The PDK used here is ASAP7 with modified .lib files: the timing, capacitance and power values were changed, while the .lef, .gds and wire RC files are unchanged. All results below are for the modified .lib, and differ from what the original PDK gives.

===== src/rtl/nco_hop_sched_pkg.sv =====
// Shared types and constants for the NCO frequency-hop scheduler.
package nco_hop_sched_pkg;

   localparam int NCO_LAT_DEFAULT = 10;
   localparam int HOP_APR         = 32;
   localparam int HOP_DW          = 16;

   typedef enum logic [2:0] {
      ST_IDLE,
      ST_LOAD,
      ST_SETTLE,
      ST_DWELL,
      ST_HOLD
   } hop_state_e;

   // Layout of one hop command at the default widths; the FIFO stores the
   // same {phi_inc, dwell} concatenation at whatever widths the top is built.
   typedef struct packed {
      logic [HOP_APR-1:0] phi_inc;
      logic [HOP_DW-1:0]  dwell;
   } hop_entry_t;

endpackage


===== src/rtl/nco_hop_fifo.sv =====
// Hop command FIFO. Pointers carry one extra wrap bit so full and empty are
// told apart without a separate count. With recirculate set, every pop
// writes the popped entry back at the tail in the same cycle.
module nco_hop_fifo #(
   parameter int W     = 48,
   parameter int DEPTH = 4
) (
   input  logic         clk,
   input  logic         reset,
   input  logic         push,
   input  logic         pop,
   input  logic         flush,
   input  logic         recirculate,
   input  logic [W-1:0] din,
   output logic         full,
   output logic         empty,
   output logic [W-1:0] head
);

   localparam int AW = $clog2(DEPTH);

   logic [W-1:0] r_mem [DEPTH];
   logic [AW:0]  r_wr_ptr;
   logic [AW:0]  r_rd_ptr;
   logic         w_rd_en;
   logic         w_wr_en;
   logic [W-1:0] w_wr_data;

   assign empty     = (r_wr_ptr == r_rd_ptr);
   assign full      = (r_wr_ptr[AW] != r_rd_ptr[AW]) &&
                      (r_wr_ptr[AW-1:0] == r_rd_ptr[AW-1:0]);
   assign head      = r_mem[r_rd_ptr[AW-1:0]];
   assign w_rd_en   = pop && !empty;
   assign w_wr_en   = (w_rd_en && recirculate) || (push && !full);
   assign w_wr_data = (w_rd_en && recirculate) ? head : din;

   // Storage write; contents need no reset since the pointers gate visibility.
   always_ff @(posedge clk) begin
      if (w_wr_en && !flush) begin
         r_mem[r_wr_ptr[AW-1:0]] <= w_wr_data;
      end
   end

   // Pointer update; flush empties the FIFO and wins over push and pop.
   always_ff @(posedge clk or posedge reset) begin
      if (reset) begin
         r_wr_ptr <= '0;
         r_rd_ptr <= '0;
      end else if (flush) begin
         r_wr_ptr <= '0;
         r_rd_ptr <= '0;
      end else begin
         if (w_wr_en) r_wr_ptr <= r_wr_ptr + (AW+1)'(1);
         if (w_rd_en) r_rd_ptr <= r_rd_ptr + (AW+1)'(1);
      end
   end

endmodule


===== src/rtl/nco_hop_sched.sv =====
// Frequency-hop scheduler in front of the NCO: applies queued hop commands
// one at a time, waits out the NCO pipeline latency, then dwells.
// Optional build macro: NCO_HOP_SCHED_REPEAT_EN (hop table loops forever).
//
// state  | meaning
// IDLE   | NCO gated off, phi_inc_o held at 0
// LOAD   | pop head entry, register new phi_inc, arm counters (1 cycle)
// SETTLE | NCO_LAT cycles while the NCO pipeline catches up
// DWELL  | output valid, count down max(dwell,1) cycles
// HOLD   | table exhausted, keep last frequency running
module nco_hop_sched
   import nco_hop_sched_pkg::*;
#(
   parameter int APR     = 32,
   parameter int DW      = 16,
   parameter int DEPTH   = 4,
   parameter int NCO_LAT = NCO_LAT_DEFAULT
) (
   input  logic           clk,
   input  logic           reset,
   input  logic           en,
   input  logic           abort,
   input  logic           cmd_valid,
   output logic           cmd_ready,
   input  logic [APR-1:0] cmd_phi_inc,
   input  logic [DW-1:0]  cmd_dwell,
   output logic [APR-1:0] phi_inc_o,
   output logic           nco_clken,
   output logic           hop_strobe,
   output logic           settled,
   output logic           busy
);

   localparam int LW = (NCO_LAT > 1) ? $clog2(NCO_LAT) : 1;
   localparam int EW = APR + DW;

   hop_state_e     r_state;
   hop_state_e     w_state_nxt;
   logic           w_full;
   logic           w_empty;
   logic           w_push;
   logic           w_pop;
   logic           w_recirc;
   logic           w_cmd_ready;
   logic [EW-1:0]  w_head;
   logic [APR-1:0] w_head_phi;
   logic [DW-1:0]  w_head_dwell;
   logic [APR-1:0] r_phi_inc;
   logic [DW-1:0]  r_dwell_cnt;
   logic [LW-1:0]  r_lat_cnt;
   logic           r_clken;
   logic           r_settled;
   logic           r_hop_strobe;

   assign {w_head_phi, w_head_dwell} = w_head;

`ifdef NCO_HOP_SCHED_REPEAT_EN
   // The table is frozen once running: no new commands while busy.
   assign w_cmd_ready = !w_full && (r_state == ST_IDLE);
   assign w_recirc    = 1'b1;
`else
   assign w_cmd_ready = !w_full;
   assign w_recirc    = 1'b0;
`endif

   assign w_push = cmd_valid && w_cmd_ready && !abort;
   assign w_pop  = (r_state == ST_LOAD) && !abort;

   nco_hop_fifo #(
      .W     (EW),
      .DEPTH (DEPTH)
   ) u_fifo (
      .clk         (clk),
      .reset       (reset),
      .push        (w_push),
      .pop         (w_pop),
      .flush       (abort),
      .recirculate (w_recirc),
      .din         ({cmd_phi_inc, cmd_dwell}),
      .full        (w_full),
      .empty       (w_empty),
      .head        (w_head)
   );

   // Next-state decode. IDLE looks ahead at the incoming push so a command
   // arriving into an empty FIFO reaches LOAD on the very next cycle.
   always_comb begin
      w_state_nxt = r_state;
      if (abort) begin
         w_state_nxt = ST_IDLE;
      end else begin
         case (r_state)
            ST_IDLE:   if (en && (!w_empty || w_push)) w_state_nxt = ST_LOAD;
            ST_LOAD:   w_state_nxt = ST_SETTLE;
            ST_SETTLE: if (r_lat_cnt == '0) w_state_nxt = ST_DWELL;
            ST_DWELL: begin
               if (r_dwell_cnt == '0) begin
                  if (!en)           w_state_nxt = ST_IDLE;
                  else if (!w_empty) w_state_nxt = ST_LOAD;
                  else               w_state_nxt = ST_HOLD;
               end
            end
            ST_HOLD: begin
               if (!en)           w_state_nxt = ST_IDLE;
               else if (!w_empty) w_state_nxt = ST_LOAD;
            end
            default:   w_state_nxt = ST_IDLE;
         endcase
      end
   end

   // State, counters and registered NCO-facing outputs.
   always_ff @(posedge clk or posedge reset) begin
      if (reset) begin
         r_state      <= ST_IDLE;
         r_phi_inc    <= '0;
         r_dwell_cnt  <= '0;
         r_lat_cnt    <= '0;
         r_clken      <= 1'b0;
         r_settled    <= 1'b0;
         r_hop_strobe <= 1'b0;
      end else begin
         r_state      <= w_state_nxt;
         r_clken      <= (w_state_nxt != ST_IDLE);
         r_settled    <= (w_state_nxt == ST_DWELL) || (w_state_nxt == ST_HOLD);
         r_hop_strobe <= 1'b0;
         if (abort) begin
            r_phi_inc   <= '0;
            r_dwell_cnt <= '0;
            r_lat_cnt   <= '0;
         end else begin
            case (r_state)
               ST_LOAD: begin
                  r_phi_inc    <= w_head_phi;
                  r_hop_strobe <= 1'b1;
                  r_lat_cnt    <= LW'(NCO_LAT - 1);
                  // A zero dwell still gets one settled cycle.
                  r_dwell_cnt  <= (w_head_dwell == '0) ? '0 : w_head_dwell - DW'(1);
               end
               ST_SETTLE: if (r_lat_cnt != '0) r_lat_cnt <= r_lat_cnt - LW'(1);
               ST_DWELL:  if (r_dwell_cnt != '0) r_dwell_cnt <= r_dwell_cnt - DW'(1);
               default: ;
            endcase
            if (w_state_nxt == ST_IDLE) r_phi_inc <= '0;
         end
      end
   end

   assign cmd_ready  = w_cmd_ready;
   assign phi_inc_o  = r_phi_inc;
   assign nco_clken  = r_clken;
   assign hop_strobe = r_hop_strobe;
   assign settled    = r_settled;
   assign busy       = (r_state != ST_IDLE);

endmodule


===== config.mk =====
export PLATFORM = asap7
export DESIGN_NAME = nco_hop_sched
export DESIGN_NICKNAME = d
export VERILOG_FILES = /design/src/rtl/nco_hop_sched_pkg.sv /design/src/rtl/nco_hop_fifo.sv /design/src/rtl/nco_hop_sched.sv
export SDC_FILE = /design/constraint.sdc
export NUM_CORES = 1
export LEC_CHECK = 0
export BC_NLDM_LIB_FILES = /design/modified/asap7sc7p5t_AO_RVT_FF_nldm_211120.lib /design/modified/asap7sc7p5t_INVBUF_RVT_FF_nldm_220122.lib /design/modified/asap7sc7p5t_OA_RVT_FF_nldm_211120.lib /design/modified/asap7sc7p5t_SIMPLE_RVT_FF_nldm_211120.lib /design/modified/asap7sc7p5t_SEQ_RVT_FF_nldm_220123.lib
export BUFFER_PORTS_ARGS = -buffer_cell BUFx2_ASAP7_75t_R
export CAP_MARGIN = 20
export CORE_ASPECT_RATIO = 0.8
export CORE_MARGIN = 1
export CORE_UTILIZATION = 40
export CORNER = BC
export CTS_CLUSTER_DIAMETER = 20
export DETAILED_ROUTE_END_ITERATION = 8
export PLACE_DENSITY = 0.65
export SLEW_MARGIN = 40
export SYNTH_ARGS = -nofsm -noshare
export SYNTH_HDL_FRONTEND = slang
export SYNTH_SLANG_ARGS = --single-unit
export TNS_END_PERCENT = 50

===== constraint.sdc =====
# times in ps, capacitances in fF
create_clock -name clk -period 400 [get_ports clk]
set_input_delay 80 -clock clk [delete_from_list [all_inputs] [get_ports clk]]
set_output_delay 80 -clock clk [all_outputs]
set_load 2 [all_outputs]

===== asap7_excerpts/config.mk =====
# From asap7/config.mk (excerpt)
# A value set with ?= is a default, which the design's own settings replace.
export DONT_USE_CELLS          = *x1p*_ASAP7* *xp*_ASAP7*
export DONT_USE_CELLS          += SDF* ICG*
export IO_PLACER_H             ?= M4
export IO_PLACER_V             ?= M5
export MIN_ROUTING_LAYER       ?= M2
export MIN_CLK_ROUTING_LAYER   ?= M4
export MAX_ROUTING_LAYER       ?= M7

===== asap7_excerpts/tech.lef =====
# From asap7/lef/asap7_tech_1x_201209.lef (excerpt)
LAYER M1
  TYPE ROUTING ;
  DIRECTION VERTICAL ;
  PITCH 0.036 ;
  WIDTH 0.018 ;
END M1
LAYER M2
  TYPE ROUTING ;
  DIRECTION HORIZONTAL ;
  WIDTH 0.018 ;
  PITCH 0.045 0.036 ;
END M2
LAYER M3
  TYPE ROUTING ;
  DIRECTION VERTICAL ;
  PITCH 0.036 ;
  WIDTH 0.018 ;
END M3
LAYER M4
  TYPE ROUTING ;
  DIRECTION HORIZONTAL ;
  PITCH 0.048 ;
  WIDTH 0.024 ;
END M4
LAYER M5
  TYPE ROUTING ;
  DIRECTION VERTICAL ;
  PITCH 0.048 ;
  WIDTH 0.024 ;
END M5
LAYER M6
  TYPE ROUTING ;
  DIRECTION HORIZONTAL ;
  PITCH 0.064 ;
  WIDTH 0.032 ;
END M6
LAYER M7
  TYPE ROUTING ;
  DIRECTION VERTICAL ;
  PITCH 0.064 ;
  WIDTH 0.032 ;
  TYPE ROUTING ;
  DIRECTION VERTICAL ;
END M7
# From asap7/lef/asap7sc7p5t_28_R_1x_220121a.lef (excerpt)
SITE asap7sc7p5t
  CLASS CORE ;
  SIZE 0.054 BY 0.270 ;
END asap7sc7p5t

===== asap7_excerpts/setRC.tcl =====
# From asap7/setRC.tcl (excerpt)
# Resistance in kohm and capacitance in fF, per um of wire. Final timing uses extracted values instead.
set_layer_rc -layer M2 -resistance 4.62311E-02 -capacitance 1.84542E-01
set_layer_rc -layer M3 -resistance 3.63251E-02 -capacitance 1.53955E-01
set_layer_rc -layer M4 -resistance 2.03083E-02 -capacitance 1.89434E-01
set_layer_rc -layer M5 -resistance 1.93005E-02 -capacitance 1.71593E-01
set_layer_rc -layer M6 -resistance 1.18619E-02 -capacitance 1.76146E-01
set_layer_rc -layer M7 -resistance 1.25311E-02 -capacitance 1.47030E-01
set_wire_rc -signal -resistance 3.23151E-02 -capacitance 1.73323E-01
set_wire_rc -clock -resistance 5.13971E-02 -capacitance 1.44549E-01

===== asap7_excerpts/modified/cells.lib =====
/* modified .lib (not the original values) */
/* An excerpt, not the whole library; the values are the modified ones that the flow read. It holds,
   for a selection of cell families, the type with the most instances after synthesis of the first
   run. Some cells of the worst setup path after synthesis of the first run are included. Delay
   tables are given for some arcs of that path, cut to the rows and columns near its slews and
   loads. Of an arc's conditions, only those that set its delay on the path are kept. Further tables
   are examples, with their first few index points only. Units and nominal conditions, the same in
   each file, are given once. Other cells, attributes and tables are omitted. */
/* /design/modified/asap7sc7p5t_AO_RVT_FF_nldm_211120.lib (modified) */
library (asap7sc7p5t_AO_RVT_FF_nldm_211120) {
  delay_model : table_lookup;
  capacitive_load_unit (1,ff);
  leakage_power_unit : "1pW";
  time_unit : "1ps";
  voltage_unit : "1V";
  nom_voltage : 0.77;
  lu_table_template (delay_template_7x7_x1) {
    variable_1 : input_net_transition;
    variable_2 : total_output_net_capacitance;
  }
  power_lut_template (power_template_7x7_x1) {
    variable_1 : input_transition_time;
    variable_2 : total_output_net_capacitance;
  }
  cell (AO21x1_ASAP7_75t_R) {
    area : 0.08748;
    leakage_power () {
      value : 82.8353;
    }
    pin (Y) {
      direction : output;
      function : "(A1 * A2) + (B)";
      max_capacitance : 46.08;
      internal_power () {
        related_pin : "B";
        when : "(!A1 * !A2)";
        rise_power (power_template_7x7_x1) {
          index_1 ("5, 10, 20");
          index_2 ("0.72, 1.44, 2.88");
          values ( \
            "0.144493, 0.151291, 0.157186", \
            "0.137555, 0.143149, 0.14925", \
            "0.133493, 0.138563, 0.145007" \
          );
        }
      }
    }
    pin (A1) {
      direction : input;
      capacitance : 0.483606;
      rise_capacitance : 0.483606;
      fall_capacitance : 0.477046;
    }
    pin (A2) {
      direction : input;
      capacitance : 0.494655;
      rise_capacitance : 0.494655;
      fall_capacitance : 0.494521;
    }
    pin (B) {
      direction : input;
      capacitance : 0.494881;
      rise_capacitance : 0.488918;
      fall_capacitance : 0.494881;
    }
  }
  cell (AO21x2_ASAP7_75t_R) {
    area : 0.10206;
    pin (Y) {
      direction : output;
      function : "(A1 * A2) + (B)";
      max_capacitance : 92.16;
      timing () {
        related_pin : "A2";
        timing_sense : positive_unate;
        timing_type : combinational;
        cell_rise (delay_template_7x7_x1) {
          index_1 ("20, 40, 80");
          index_2 ("2.88, 5.76, 11.52");
          values ( \
            "36.8868, 44.2969, 57.7944", \
            "43.3534, 50.9226, 64.4881", \
            "51.6854, 59.2606, 72.9779" \
          );
        }
      }
    }
    pin (A1) {
      direction : input;
      capacitance : 0.483315;
      rise_capacitance : 0.483315;
      fall_capacitance : 0.478067;
    }
    pin (A2) {
      direction : input;
      capacitance : 0.495735;
      rise_capacitance : 0.495676;
      fall_capacitance : 0.495735;
    }
    pin (B) {
      direction : input;
      capacitance : 0.495933;
      rise_capacitance : 0.49032;
      fall_capacitance : 0.495933;
    }
  }
}
/* /design/modified/asap7sc7p5t_INVBUF_RVT_FF_nldm_220122.lib (modified) */
library (asap7sc7p5t_INVBUF_RVT_FF_nldm_211120) {
  lu_table_template (delay_template_7x7_x1) {
    variable_1 : input_net_transition;
    variable_2 : total_output_net_capacitance;
  }
  cell (BUFx2_ASAP7_75t_R) {
    area : 0.0729;
    leakage_power () {
      value : 96.5462;
    }
    pin (Y) {
      direction : output;
      function : "A";
      max_capacitance : 92.16;
    }
    pin (A) {
      direction : input;
      capacitance : 0.41547;
      rise_capacitance : 0.41547;
      fall_capacitance : 0.415228;
    }
  }
  cell (BUFx3_ASAP7_75t_R) {
    area : 0.08748;
    pin (Y) {
      direction : output;
      function : "A";
      max_capacitance : 92.16;
      timing () {
        related_pin : "A";
        timing_sense : positive_unate;
        timing_type : combinational;
        cell_rise (delay_template_7x7_x1) {
          index_1 ("5, 10, 20, 40, 80");
          index_2 ("1.44, 2.88, 5.76");
          values ( \
            "18.0946, 20.7023, 25.2229", \
            "20.4794, 23.0531, 27.5565", \
            "24.6878, 27.2922, 31.8153", \
            "30.2593, 32.9605, 37.5344", \
            "37.4556, 40.3383, 45.0355" \
          );
        }
      }
    }
    pin (A) {
      direction : input;
      capacitance : 0.499329;
      rise_capacitance : 0.499224;
      fall_capacitance : 0.499329;
    }
  }
  cell (INVx1_ASAP7_75t_R) {
    area : 0.04374;
    leakage_power () {
      value : 28.7023;
    }
    pin (Y) {
      direction : output;
      function : "!A";
      max_capacitance : 46.08;
      timing () {
        related_pin : "A";
        timing_sense : negative_unate;
        timing_type : combinational;
        cell_rise (delay_template_7x7_x1) {
          index_1 ("5, 10, 20");
          index_2 ("0.72, 1.44");
          values ( \
            "8.54578, 11.7952", \
            "10.9777, 14.5622", \
            "14.4193, 19.1806" \
          );
        }
      }
    }
    pin (A) {
      direction : input;
      capacitance : 0.45809;
      rise_capacitance : 0.458064;
      fall_capacitance : 0.45809;
    }
  }
}
/* /design/modified/asap7sc7p5t_OA_RVT_FF_nldm_211120.lib (modified) */
library (asap7sc7p5t_OA_RVT_FF_nldm_211120) {
  lu_table_template (delay_template_7x7_x1) {
    variable_1 : input_net_transition;
    variable_2 : total_output_net_capacitance;
  }
  cell (OA211x2_ASAP7_75t_R) {
    area : 0.11664;
    leakage_power () {
      value : 88.9947;
    }
    pin (Y) {
      direction : output;
      function : "(A1 * B * C) + (A2 * B * C)";
      max_capacitance : 92.16;
      timing () {
        related_pin : "B";
        timing_sense : positive_unate;
        timing_type : combinational;
        when : "(A1 * !A2 * C)";
        cell_rise (delay_template_7x7_x1) {
          index_1 ("5, 10, 20");
          index_2 ("1.44, 2.88");
          values ( \
            "26.7803, 30.6311", \
            "28.1463, 31.9959", \
            "31.0073, 34.8576" \
          );
        }
      }
    }
    pin (A1) {
      direction : input;
      capacitance : 0.373405;
      rise_capacitance : 0.370281;
      fall_capacitance : 0.373405;
    }
    pin (A2) {
      direction : input;
      capacitance : 0.393589;
      rise_capacitance : 0.393346;
      fall_capacitance : 0.393589;
    }
    pin (B) {
      direction : input;
      capacitance : 0.301542;
      rise_capacitance : 0.301542;
      fall_capacitance : 0.296901;
    }
    pin (C) {
      direction : input;
      capacitance : 0.30861;
      rise_capacitance : 0.30861;
      fall_capacitance : 0.303008;
    }
  }
}
/* /design/modified/asap7sc7p5t_SIMPLE_RVT_FF_nldm_211120.lib (modified) */
library (asap7sc7p5t_SIMPLE_RVT_FF_nldm_250407) {
  lu_table_template (delay_template_7x7) {
    variable_1 : input_net_transition;
    variable_2 : total_output_net_capacitance;
  }
  power_lut_template (power_template_7x7) {
    variable_1 : input_transition_time;
    variable_2 : total_output_net_capacitance;
  }
  cell (AND3x1_ASAP7_75t_R) {
    area : 0.08748;
    cell_leakage_power : 58.6789;
    leakage_power () {
      value : 58.6789;
    }
    pin (Y) {
      direction : output;
      function : "(A * B * C)";
      max_capacitance : 46.08;
    }
    pin (A) {
      direction : input;
      capacitance : 0.646789;
      rise_capacitance : 0.645898;
      fall_capacitance : 0.646789;
    }
    pin (B) {
      direction : input;
      capacitance : 0.606323;
      rise_capacitance : 0.606323;
      fall_capacitance : 0.595263;
    }
    pin (C) {
      direction : input;
      capacitance : 0.638963;
      rise_capacitance : 0.638963;
      fall_capacitance : 0.627143;
    }
  }
  cell (AND5x2_ASAP7_75t_R) {
    area : 0.2916;
    pin (Y) {
      direction : output;
      function : "(A * B * C * D * E)";
      max_capacitance : 368.64;
      timing () {
        related_pin : "E";
        timing_sense : positive_unate;
        timing_type : combinational;
        cell_rise (delay_template_7x7) {
          index_1 ("20, 40");
          index_2 ("5.76, 11.52");
          values ( \
            "55.0276, 68.208", \
            "57.583, 70.788" \
          );
        }
      }
    }
    pin (A) {
      direction : input;
      capacitance : 1.07576;
      rise_capacitance : 1.07245;
      fall_capacitance : 1.07576;
    }
    pin (B) {
      direction : input;
      capacitance : 1.02821;
      rise_capacitance : 1.02821;
      fall_capacitance : 0.997514;
    }
    pin (C) {
      direction : input;
      capacitance : 1.05969;
      rise_capacitance : 1.05969;
      fall_capacitance : 1.02872;
    }
    pin (D) {
      direction : input;
      capacitance : 1.02672;
      rise_capacitance : 1.02672;
      fall_capacitance : 0.992228;
    }
    pin (E) {
      direction : input;
      capacitance : 1.01512;
      rise_capacitance : 1.01512;
      fall_capacitance : 0.980587;
    }
  }
  cell (NAND2x1_ASAP7_75t_R) {
    area : 0.08748;
    cell_leakage_power : 56.9578;
    leakage_power () {
      value : 56.9578;
    }
    pin (Y) {
      direction : output;
      function : "(!A) + (!B)";
      max_capacitance : 46.08;
      timing () {
        related_pin : "A";
        timing_sense : negative_unate;
        timing_type : combinational;
        cell_rise (delay_template_7x7) {
          index_1 ("5, 10");
          index_2 ("0.72, 1.44, 2.88");
          values ( \
            "11.3998, 14.3431, 20.0645", \
            "13.8092, 16.7701, 22.5304" \
          );
        }
      }
    }
    pin (A) {
      direction : input;
      capacitance : 0.938713;
      rise_capacitance : 0.938713;
      fall_capacitance : 0.90942;
    }
    pin (B) {
      direction : input;
      capacitance : 0.940078;
      rise_capacitance : 0.938678;
      fall_capacitance : 0.940078;
    }
  }
  cell (NOR2x1_ASAP7_75t_R) {
    area : 0.08748;
    cell_leakage_power : 29.3587;
    leakage_power () {
      value : 29.3587;
    }
    pin (Y) {
      direction : output;
      function : "(!A * !B)";
      max_capacitance : 46.08;
      timing () {
        related_pin : "A";
        timing_sense : negative_unate;
        timing_type : combinational;
        cell_rise (delay_template_7x7) {
          index_1 ("5, 10");
          index_2 ("0.72, 1.44");
          values ( \
            "9.95342, 12.7246", \
            "11.7413, 14.6009" \
          );
        }
      }
      internal_power () {
        related_pin : "B";
        rise_power (power_template_7x7) {
          index_1 ("5, 10, 20");
          index_2 ("0.72, 1.44");
          values ( \
            "0.407944, 0.417372", \
            "0.397462, 0.40528", \
            "0.39561, 0.399577" \
          );
        }
      }
    }
    pin (A) {
      direction : input;
      capacitance : 1.06765;
      rise_capacitance : 1.0317;
      fall_capacitance : 1.06765;
    }
    pin (B) {
      direction : input;
      capacitance : 1.08211;
      rise_capacitance : 1.08211;
      fall_capacitance : 1.08019;
    }
  }
  cell (OR3x1_ASAP7_75t_R) {
    area : 0.08748;
    cell_leakage_power : 60.4296;
    leakage_power () {
      value : 60.4296;
    }
    pin (Y) {
      direction : output;
      function : "(A) + (B) + (C)";
      max_capacitance : 46.08;
      timing () {
        related_pin : "C";
        timing_sense : positive_unate;
        timing_type : combinational;
        cell_rise (delay_template_7x7) {
          index_1 ("10, 20, 40");
          index_2 ("0.72, 1.44, 2.88, 5.76");
          values ( \
            "15.39, 18.0032, 22.8889, 32.3774", \
            "18.2767, 20.9266, 25.8394, 35.3546", \
            "22.0726, 24.7097, 29.6097, 39.1883" \
          );
        }
      }
    }
    pin (A) {
      direction : input;
      capacitance : 0.627547;
      rise_capacitance : 0.627547;
      fall_capacitance : 0.626368;
    }
    pin (B) {
      direction : input;
      capacitance : 0.58866;
      rise_capacitance : 0.577402;
      fall_capacitance : 0.58866;
    }
    pin (C) {
      direction : input;
      capacitance : 0.620417;
      rise_capacitance : 0.607836;
      fall_capacitance : 0.620417;
    }
  }
  cell (TIEHIx1_ASAP7_75t_R) {
    area : 0.04374;
    cell_leakage_power : 0.648635;
    leakage_power () {
      value : 0.648635;
    }
    pin (H) {
      direction : output;
      function : "1";
    }
  }
  cell (XNOR2x2_ASAP7_75t_R) {
    area : 0.16038;
    cell_leakage_power : 172.889;
    leakage_power () {
      value : 172.889;
    }
    pin (Y) {
      direction : output;
      function : "(A * B) + (!A * !B)";
      max_capacitance : 92.16;
      timing () {
        related_pin : "A";
        timing_sense : non_unate;
        timing_type : combinational;
        cell_rise (delay_template_7x7) {
          index_1 ("5, 10");
          index_2 ("1.44, 2.88, 5.76");
          values ( \
            "36.9088, 40.9448, 48.1908", \
            "38.9654, 43.011, 50.2498" \
          );
        }
      }
    }
    pin (A) {
      direction : input;
      capacitance : 0.779213;
      rise_capacitance : 0.774598;
      fall_capacitance : 0.779213;
    }
    pin (B) {
      direction : input;
      capacitance : 0.730325;
      rise_capacitance : 0.730325;
      fall_capacitance : 0.661116;
    }
  }
}
/* /design/modified/asap7sc7p5t_SEQ_RVT_FF_nldm_220123.lib (modified) */
library (asap7sc7p5t_SEQ_RVT_FF_nldm_220123) {
  lu_table_template (delay_template_7x7) {
    variable_1 : input_net_transition;
    variable_2 : total_output_net_capacitance;
  }
  power_lut_template (passive_power_template_7x1) {
    variable_1 : input_transition_time;
  }
  cell (DFFASRHQNx1_ASAP7_75t_R) {
    area : 0.37908;
    pin (QN) {
      direction : output;
      function : "IQN";
      max_capacitance : 46.08;
      timing () {
        related_pin : "CLK";
        timing_sense : non_unate;
        timing_type : rising_edge;
        cell_rise (delay_template_7x7) {
          index_1 ("5, 10");
          index_2 ("2.88, 5.76, 11.52");
          values ( \
            "50.9359, 61.5817, 79.691", \
            "52.6167, 63.2603, 81.4103" \
          );
        }
      }
    }
    pin (CLK) {
      direction : input;
      capacitance : 0.472963;
      rise_capacitance : 0.472963;
      fall_capacitance : 0.472781;
    }
    pin (D) {
      direction : input;
      capacitance : 0.586023;
      rise_capacitance : 0.586023;
      fall_capacitance : 0.58328;
    }
    pin (RESETN) {
      direction : input;
      capacitance : 0.754734;
      rise_capacitance : 0.754734;
      fall_capacitance : 0.752285;
    }
    pin (SETN) {
      direction : input;
      capacitance : 1.09459;
      rise_capacitance : 1.09238;
      fall_capacitance : 1.09459;
    }
    ff (IQN,IQNN) {
      clear : "!SETN";
      clocked_on : "CLK";
      next_state : "!D";
      preset : "!RESETN";
    }
  }
  cell (DFFHQNx1_ASAP7_75t_R) {
    area : 0.2916;
    leakage_power () {
      value : 110.01;
    }
    pin (QN) {
      direction : output;
      function : "IQN";
      max_capacitance : 46.08;
    }
    pin (CLK) {
      direction : input;
      capacitance : 0.490689;
      rise_capacitance : 0.486402;
      fall_capacitance : 0.490689;
      internal_power () {
        when : "(!D * !QN)";
        fall_power (passive_power_template_7x1) {
          index_1 ("5, 10");
          values ( \
            "0.810231, 0.803691" \
          );
        }
      }
    }
    pin (D) {
      direction : input;
      capacitance : 0.584069;
      rise_capacitance : 0.584069;
      fall_capacitance : 0.582101;
    }
    ff (IQN,IQNN) {
      clocked_on : "CLK";
      next_state : "!D";
    }
  }
}

The following results are with the modified .lib, not the original.
======== The excerpt's cells in the synthesized netlist of the first run ========
cells by type
  cell                           count  total area (µm²)
  AO21x1                         226    19.770
  NOR2x1                         209    18.283
  DFFHQNx1                       192    55.987
  INVx1                          158    6.911
  OA211x2                        123    14.347
  NAND2x1                        99     8.661
  BUFx2                          98     7.144
  DFFASRHQNx1                    64     24.261
  OR3x1                          52     4.549
  BUFx3                          34     2.974
  AND3x1                         25     2.187
  XNOR2x2                        7      1.123
  AND5x2                         1      0.292
  AO21x2                         1      0.102
  TIEHIx1                        1      0.044
  types not in the excerpt (21)  112    13.486
  all cells                      1402   180.121

======== Worst setup path after synthesis of the first run, arc by arc ========
No wires, ideal clock.
start of the path
  path kind ............................... register to register
  launch clock arrival .................... 0.0 ps
arc by arc
  cell         timing arc  transitions  input transition (ps)  output load (fF)  cell delay (ps)  output arrival (ps)
  DFFASRHQNx1  CLK->QN     rise->rise   0.0                    3.22              50.5             50.5
  AND4x2       A->Y        rise->rise   32.3                   3.48              50.8             101.3
  AND5x2       E->Y        rise->rise   27.1                   4.58              53.2             154.6
  AND4x2       C->Y        rise->rise   31.4                   3.43              49.3             203.9
  AO21x2       A2->Y       rise->rise   26.8                   4.36              42.9             246.8
  AND3x2       A->Y        rise->rise   29.9                   1.68              38.5             285.3
  OR3x1        C->Y        rise->rise   16.5                   2.86              24.8             310.1
  BUFx3        A->Y        rise->rise   23.9                   3.02              28.6             338.7
  OA211x2      B->Y        rise->rise   15.3                   0.50              27.2             365.8
  BUFx3        A->Y        rise->rise   10.3                   0.59              19.1             384.9
end of the path
  arrival time ............................ 384.9 ps
  data required time ...................... 383.8 ps
  setup slack ............................. -1.1 ps

The following results are with the modified .lib, not the original.
==> flow_summary.yaml, run 1 <==
drt:
  wl_per_cell_um: 2.075
  dr_wl_m4_um: 279
  totalWireLength_um: 3467
  wl_m2_um: 1539
  dr.pass1.iters: 4
  drtIter0Drc: 255
  post-route-drc-count: 0
  vias: 11790
  routed_via_density: 7.057
  drt.antenna.violating_nets: 0
  wl_m3_um: 1557
yosys:
  synthCells: 1402
  synth-xor-area-share: 0.01166
  synth-simple-area-share: 0.2203
  netlist_area_um2: 180.1
  yosysTopAreaCell: "DFFHQNx1"
  yosysSeqAreaShare: 0.4455
  synth_seq_cells: 256
  synth_comb_area_leader: "compound AO/OA/AOI/OAI gates"
  synth-compound-area-share: 0.2245
  synthAdderAreaFrac: 0
  yosys_warnings: 1
  synth_top_cell_area_share: 0.3108
  synth.area.top_cells: "DFFHQNx1, DFFASRHQNx1, AO21x1"
  avgSynthCellArea_um2: 0.1285
  synth_cell_types: 36
final_layout:
  drive_gt1_frac: 0.2567
  stdcell_area_um2: 201.2
  nFillCells: 2201
  diodes: 0
  fin_nets: 1572
  syn_to_final_growth_pct: 11.72
placed_design:
  pre_cts_ws_ps: 9.144
  hpwlAfterDp_um: 2370
  routabilityCongestion: 0.5701
  port_buffers: 89
  place_area_um2: 191.3
sta:
  fin_crit_ps: 395.5
  min_period_over_period: 0.9888
  tns_ps: 0
  fmax_ghz: 2.528
  drv_slew: 0
  hold_viol: 0
  rsz0062_at_grt: "yes"
  max-slew-margin-rel: 0.5273
  hold_ws_ps: 11.99
  finalClockSkew_ps: 7.785
  setup_viol: 0
  tightest_slew_ps: 151.3
  worst_slack_ps: 4.498
worst_setup_path:
  cp-end-kind: "flop"
  worstPathRequired_ps: 491
  crit_fanout: 32
  critPathKind: "reg -> reg"
  cp-start-kind: "flop"
  worst_ep_arrival_time_ps: 487
global_routing:
  track_usage: 0.07583
  gr-usage-m4: 0.02052
  grt_max_degree: 103
  grt-ovfl-total: 0
  grt_first_pass_wirelength_um: 5397
  grt_pass1_vias: 10430
  grtUsagem3: 0.1431
  grt.m2_usage: 0.1928
  grt_most_used_layer: "M2"
die:
  die_h_um: 20.98
  die_x_um: 25.73
  io_pins: 90
  num_rows: 70
  start_util: 0.4029
  dieArea_um2: 539.7
  core_area_um2: 447.0
cts:
  clk_latency_ps: 100
  clock_path_buffers: 3
  path_clk_slew_ps: 18
  cts_htree_levels: 1
  cts_num_sinks: 256
  hold_buffers: 0
  cts_root_buf: "BUFx8"
  cts_tree: "built"
  cts_buffers: 18
outcome:
  status: "finished, final reports clean"
worst_hold_path:
  hold_class: "in -> reg"
power:
  ir_drop_mv: 5.698
  p_leak_nw: 103.8
  finalPower_mw: 3.558
  power_density_nw_per_um2: 17680
run:
  maxCapViolations: 0
==> registers in the layout (all words and copies together) (netlist names) <==
| register | cells |
|---|---|
| hop_strobe | 1 |
| nco_clken | 1 |
| phi_inc_o | 32 |
| r_dwell_cnt | 16 |
| r_lat_cnt | 4 |
| r_state | 3 |
| settled | 1 |
| u_fifo.r_mem | 192 |
| u_fifo.r_rd_ptr | 3 |
| u_fifo.r_wr_ptr | 3 |
==> logic make-up (layout without fill, tap and decap cells) <==
logic type,Yosys count,count (layout)
buf+inv,294,360
compound gates,397,397
other cells,1,64
xor+xnor,13,13
flops,256,256
simple gates,441,441
==> layout make-up <==
type / instances / area (um^2) / area share
multi-input cells: 851 / 82.62 / 0.4106
flip-flops and latches: 256 / 80.25 / 0.3988
repair buffers: 170 / 15.89 / 0.07897
clock buffers: 24 / 7.115 / 0.03536
inverters: 158 / 6.940 / 0.03449
well taps: 140 / 4.082 / 0.02029
tie cells: 64 / 2.799 / 0.01391
clock inverters: 8 / 1.531 / 0.007608
==> synth_stat cells <==
cell type / count
AND4x1: 13
OA21x2: 14
NOR3x1: 3
NAND2x1: 99
XNOR2x1: 1
XNOR2x2: 7
OAI21x1: 9
AND4x2: 2
AND3x1: 25
XOR2x2: 5
NOR2x1: 209
OAI22x1: 4
BUFx2: 98
AND3x2: 1
OA211x2: 123
AO32x1: 4
AND5x2: 1
AO211x2: 1
OR3x1: 52
TIEHIx1: 1
DFFHQNx1: 192
OR4x1: 7
AO31x2: 3
OR2x2: 9
BUFx3: 34
BUFx6f: 4
AO21x1: 226
DFFASRHQNx1: 64
AO221x1: 5
AO21x2: 1
NOR3x2: 1
OA31x2: 2
INVx1: 158
OR5x1: 4
AOI21x1: 5
AND2x2: 15
==> per-layer routing <==
| metal | vias to the layer above | part of all wire |
|---|---|---|
| M7 | - | 0 |
| M1 | 4779 | - |
| M6 | 0 | 0 |
| M4 | 87 | 0.080 |
| M3 | 480 | 0.45 |
| M5 | 0 | 0.026 |
| M2 | 6446 | 0.44 |
==> per-stage QoR <==
stage,std cells,utilization
after CTS,1663,0.4474
final,1671,0.4502
after floorplan,1465,-
after detailed placement,1631,0.4280
after global routing,1671,0.4502
after global placement,1631,0.4280
==> worst paths after layout <==
| path | start | endpoint | slack (ps) | cells after the start |
|---|---|---|---|---|
| max in group asynchronous | reset | phi_inc_o[23] | 332 | 3 |
| worst min-delay path | abort | r_lat_cnt[3] | 12 | 2 |
| worst min register to register | u_fifo.r_mem[0][24] | u_fifo.r_mem[0][24] | 60 | 2 |
| worst max-delay path | r_dwell_cnt[3] | phi_inc_o[26] | 4 | 8 |
| min in group asynchronous | reset | hop_strobe | 23 | 3 |
| worst max register to register | r_dwell_cnt[3] | phi_inc_o[26] | 4 | 8 |
==> repair_timing <==
action / 4_1_cts / 5_1_grt
endpoints found under the hold margin: 0 / 0
cloned: 0 / 1
gates resized for setup: 1 / 4
setup buffers: 0 / 5
pin swaps: 0 / 4
endpoints found under the setup margin: 1 / 43
==> power breakdown <==
part           switching [mW]  leakage [nW]  internal (mW)
Combinational           0.380          69.5          0.565
Sequential              0.204          25.7           1.52
Clock                   0.343          8.60          0.546
Total                   0.927           104           2.63
==> worst max-delay path, cell delays in order (launching register included) <==
cell and delay [ps]:
DFFASRHQNx1 50, AND4x2 48, AND5x2 48, AND4x2 46, AO21x2 42, NOR3x2 20, OR3x1 33, BUFx6f 28
OA211x2 56
==> placed cells by master, fill, tap and decap left out, types with 3 or more instances in the layout <==
| cell | instances |
|---|---|
| AND4x1 | 13 |
| NAND2x1 | 99 |
| AO32x1 | 4 |
| BUFx3 | 46 |
| OR3x1 | 52 |
| NOR3x1 | 3 |
| TIEHIx1 | 64 |
| DFFASRHQNx1 | 64 |
| AO221x1 | 5 |
| OAI22x1 | 4 |
| OR2x2 | 9 |
| DFFHQNx1 | 192 |
| OA211x2 | 123 |
| XNOR2x2 | 7 |
| AND3x1 | 22 |
| BUFx8 | 3 |
| OR4x1 | 7 |
| BUFx6f | 32 |
| BUFx2 | 90 |
| NOR2x1 | 208 |
| OA21x2 | 14 |
| BUFx16f | 18 |
| AOI21x1 | 5 |
| AO21x1 | 226 |
| AO31x2 | 3 |
| XOR2x2 | 5 |
| OAI21x1 | 9 |
| AND2x2 | 15 |
| INVx1 | 156 |
| OR5x1 | 4 |
| AND3x4 | 3 |
Power figures use the tool's default switching activity.
==> inputs of run 2 (changes only) <==
--- a/config.mk
+++ b/config.mk
@@ -17,2 +17,3 @@
 export PLACE_DENSITY = 0.65
+export REMOVE_ABC_BUFFERS = 1
 export SLEW_MARGIN = 40
==> constraint.sdc (replaced) <==
# times in ps, capacitances in fF
create_clock -name clk -period 400 [get_ports clk]
set_input_delay 60 -clock clk [delete_from_list [all_inputs] [get_ports clk]]
set_output_delay 60 -clock clk [all_outputs]
set_load 2 [all_outputs]
The following results are with the modified .lib, not the original.
==> flow_summary.yaml, run 2 (synthesis results as in run 1) <==
outcome:
  status: "finished with violations"
  violations: "setup timing"
worst_setup_path:
  cp-start-kind: "flop"
  worstPathRequired_ps: 489
  crit_family: "simple AND/OR/NAND/NOR gates"
  crit_fanout: 32
  crit_chain: "BUFx10 -> BUFx12f -> NAND2x1 -> OA211x2 -> OR4x1 -> OR4x1 -> BUFx3 -> OR4x1 -> AO21x1 -> AO32x1"
  cp_common_cell: "OR4x1"
  worst_ep_arrival_time_ps: 491
  cp-end-kind: "flop"
  critPathKind: "reg -> reg"
  critPathMaxStageDelay_ps: 51
  crit_buf_inv: 3
  critPathSlowestCell: "DFFASRHQNx1"
worst_hold_path:
  hold_class: "in -> reg"
drt:
  post-route-drc-count: 0
  routed_via_density: 7.128
  dr.pass1.iters: 4
  drt.antenna.violating_nets: 0
  totalWireLength_um: 3532
  wl_per_cell_um: 2.076
  drtIter0Drc: 248
  vias: 12130
power:
  power_density_nw_per_um2: 17390
  ir_drop_mv: 4.362
  p_leak_nw: 102.8
sta:
  fin_crit_ps: 401.7
  hold_viol: 0
  finalClockSkew_ps: 7.064
  max-slew-margin-rel: 0.5352
  rsz0062_at_grt: "yes"
  drv_slew: 0
  setup_viol: 2
  fmax_ghz: 2.490
  worst_slack_ps: -1.662
  min_period_over_period: 1.004
  tightest_slew_ps: 148.7
cts:
  clock_path_buffers: 3
  cts_num_sinks: 256
  cts_buffers: 18
  cts_root_buf: "BUFx8"
  path_clk_slew_ps: 18
  cts_tree: "built"
  clk_latency_ps: 100
  cts_htree_levels: 1
final_layout:
  layout_common_cells: "AO21x1, NOR2x1, DFFHQNx1"
  regArea_um2: 80.25
  syn_to_final_growth_pct: 11.87
  multi_input_area_um2: 82.67
  drive_gt1_frac: 0.2729
  diodes: 0
  largest_reg_flops: 192
  layout_commonest_cell: "AO21x1"
  nFillCells: 2231
  utilization: 0.4508
  fin_nets: 1602
die:
  start_util: 0.4029
  die_x_um: 25.73
  die_h_um: 20.98
  io_pins: 90
  num_rows: 70
  core_area_um2: 447.0
  dieArea_um2: 539.7
placed_design:
  port_buffers: 89
  pre_cts_ws_ps: 1.023
  routabilityCongestion: 0.5488
  hpwlAfterDp_um: 2351
global_routing:
  grt_first_pass_wirelength_um: 5521
  grt-ovfl-total: 0
  grt_max_degree: 77
  grt_pass1_vias: 10910
  track_usage: 0.07713
run:
  maxCapViolations: 0
[run 2: layout make-up]
class,instances,share of cell area
clock buffers,28,0.03386
clock inverters,4,0.001664
tie cells,64,0.01389
multi-input cells,851,0.4102
well taps,140,0.02026
inverters,158,0.03451
repair buffers,200,0.08733
flip-flops and latches,256,0.3982
[run 2: worst paths after layout]
check / to / startpoint / cells past startpoint / slack, ps
max in group asynchronous: phi_inc_o[11] / reset / 5 / 301
worst min register to register: u_fifo.r_mem[0][24] / u_fifo.r_mem[0][24] / 2 / 60
worst max register to register: r_dwell_cnt[15] / u_fifo.r_rd_ptr[1] / 10 / -2
min in group asynchronous: nco_clken / reset / 4 / 14
worst max-delay path: r_dwell_cnt[15] / u_fifo.r_rd_ptr[1] / 10 / -2
worst min-delay path: u_fifo.r_mem[1][6] / cmd_dwell[6] / 2 / 4
[run 2: timing repair]
action	4_1_cts	5_1_grt
resized for setup	2	14
pin swaps	1	6
hold buffers	49	0
setup endpoints to repair	27	70
endpoints found under the hold margin	191	0
gates cloned	1	1
setup buffers	0	8
[run 2: stage by stage]
| step | hold WS [ps] | instances | cell area, um^2 | total power, mW | TNS [ps] |
|---|---|---|---|---|---|
| after floorplan | 55.80 | 1329 | 172.2 | 2.570 | -159721 |
| after global placement | 59.22 | 1608 | 188.7 | 2.669 | 0 |
| after detailed placement | 58.40 | 1608 | 188.7 | 2.680 | 0 |
| after CTS | 3.561 | 1690 | 199.6 | 3.493 | 0 |
| after global routing | 1.122 | 1701 | 201.5 | 3.608 | -15.79 |
| final | 3.823 | 1701 | 201.5 | 3.504 | -2.743 |
[run 2: per-layer routing]
layer,global-route usage,vias up,wire [um],part of all wire
M7,0,-,0,0
M6,0,0,0,0
M5,0.01228,0,79,0.022
M4,0.01590,85,296,0.084
M3,0.1513,549,1618,0.46
M2,0.1961,6654,1538,0.44
M1,-,4837,-,-
[run 2: worst register-to-register path, stage delays in order (launching register included)]
cell	delay, ps
DFFASRHQNx1	51
BUFx10	38
BUFx12f	50
NAND2x1	11
OA211x2	38
OR4x1	38
OR4x1	36
BUFx3	30
OR4x1	33
AO21x1	28
AO32x1	39
[run 2: report_power, final]
group / leakage [nW] / internal [mW] / switching (mW)
clock: 7.63 / 0.497 / 0.325
sequential: 25.7 / 1.52 / 0.204
combinational: 69.5 / 0.569 / 0.387
==> inputs of run 3 (changes only) <==
Settings changed: BUFFER_PORTS_ARGS -buffer_cell BUFx2_ASAP7_75t_R to -buffer_cell BUFx3_ASAP7_75t_R, CAP_MARGIN 20 to 10.
The following results are with the modified .lib, not the original.
==> flow_summary.yaml, run 3 (synthesis results as in run 1) <==
power:
  ir_drop_mv: 4.172
  power_density_nw_per_um2: 17110
  p_leak_nw: 104.7
cts:
  cts_htree_levels: 1
  cts_tree: "built"
  clock_path_buffers: 3
  clk_latency_ps: 101
  cts_num_sinks: 256
  cts_buffers: 18
  cts_root_buf: "BUFx8"
  postCtsSetupBuffers: 0
  path_clk_slew_ps: 17
die:
  io_pins: 90
  num_rows: 70
  die_x_um: 25.73
  core_area_um2: 447.0
  die_h_um: 20.98
  start_util: 0.4029
  dieArea_um2: 539.7
final_layout:
  syn_to_final_growth_pct: 12.40
  largest_reg_flops: 192
  utilization: 0.4529
  drive_gt1_frac: 0.2714
  layout_common_cells: "AO21x1, NOR2x1, DFFHQNx1"
  fin_nets: 1603
  nFillCells: 2237
  layout_commonest_cell: "AO21x1"
  diodes: 0
sta:
  hold_viol: 0
  max-slew-margin-rel: 0.5494
  fmax_ghz: 2.566
  min_period_over_period: 0.9743
  hold_ws_ps: 5.266
  setup_viol: 0
  fin_crit_ps: 389.7
  drv_slew: 0
  finalClockSkew_ps: 7.674
  rsz0062_at_grt: "no"
  tightest_slew_ps: 144.2
placed_design:
  routabilityCongestion: 0.5529
  hpwlAfterDp_um: 2367
  port_buffers: 89
worst_hold_path:
  hold_class: "in -> reg"
  holdPathEnd: "r_lat_cnt[3]"
  worstHoldStart: "abort"
  whs_path_depth: 3
worst_setup_path:
  regToRegSetupSlack_ps: 10
  r2r_end: "phi_inc_o[11]"
  worst_ep_arrival_time_ps: 472
  worst_r2r_path_depth: 8
  cp-start-kind: "flop"
  critPathKind: "reg -> reg"
  cp-startpoint: "r_dwell_cnt[2]"
  worstPathRequired_ps: 482
  cp-end-kind: "flop"
  crit_fanout: 32
  r2r-start: "r_dwell_cnt[2]"
global_routing:
  grt-ovfl-total: 0
  track_usage: 0.07632
  grt_pass1_vias: 10880
  grt_max_degree: 33
  grt_first_pass_wirelength_um: 5466
drt:
  vias: 12000
  wl_per_cell_um: 2.032
  drtIter0Drc: 290
  post-route-drc-count: 0
  routed_via_density: 7.051
  drt.antenna.violating_nets: 0
  totalWireLength_um: 3458
  dr.pass1.iters: 4
run:
  maxCapViolations: 0
outcome:
  status: "finished, final reports clean"
run 3: how the worst max path moves through the flow:
stage | to | slack [ps]
final | phi_inc_o[11] | 10
after floorplan | u_fifo.r_mem[1][0] | -710
after global placement | r_dwell_cnt[10] | 12
after detailed placement | r_dwell_cnt[12] | 8
after global routing | r_dwell_cnt[10] | 0.2
after CTS | r_dwell_cnt[10] | 4
run 3: critical path, cell delays in order, from the launching register on:
cell and delay, ps:
DFFASRHQNx1 53, AND4x2 43, AND5x2 47, AND4x2 49
AO21x2 44, AND3x2 40, OR3x1 21, BUFx6f 33
OA211x2 34
run 3: metal layers:
metal	vias up	track usage	wire length, um
M7	-	0	0
M4	90	0.01484	242
M2	6559	0.1936	1511
M6	0	0	0
M1	4839	-	-
M5	0	0.01425	98
M3	513	0.1494	1605
run 3: layout make-up:
type,count,area [um^2],area share
tap,140,4.082,0.02016
timing repair buffer,201,18.82,0.09297
sequential,256,80.25,0.3964
clock buffer,25,6.211,0.03068
multi-input combinational,851,82.65,0.4083
clock inverter,7,0.6707,0.003313
inverter,158,6.969,0.03442
tie,64,2.799,0.01383
run 3: timing repair:
action | in CTS | in global routing
endpoints found under the setup margin | 0 | 27
endpoints found under the hold margin | 193 | 4
resized for setup | 0 | 7
hold buffers | 49 | 3
run 3: where the power goes:
| part | leakage [nW] | switching, mW | internal [mW] | total [mW] |
|---|---|---|---|---|
| combinational | 71.8 | 0.385 | 0.567 | 0.952 |
| clock | 7.22 | 0.326 | 0.463 | 0.789 |
| sequential | 25.7 | 0.203 | 1.52 | 1.72 |
| total | 105 | 0.914 | 2.55 | 3.46 |
run 3: through the flow:
step	power, mW	setup WS, ps	setup TNS, ps	area [um^2]	std cells
floorplan	2.570	-709.7	-159721	172.2	1329
global placement	2.686	11.88	0	190.2	1613
detailed placement	2.694	8.043	0	191.1	1616
CTS	3.475	3.511	0	201.6	1697
global route	3.574	0.2139	0	202.5	1702
finish	3.465	10.27	0	202.5	1702
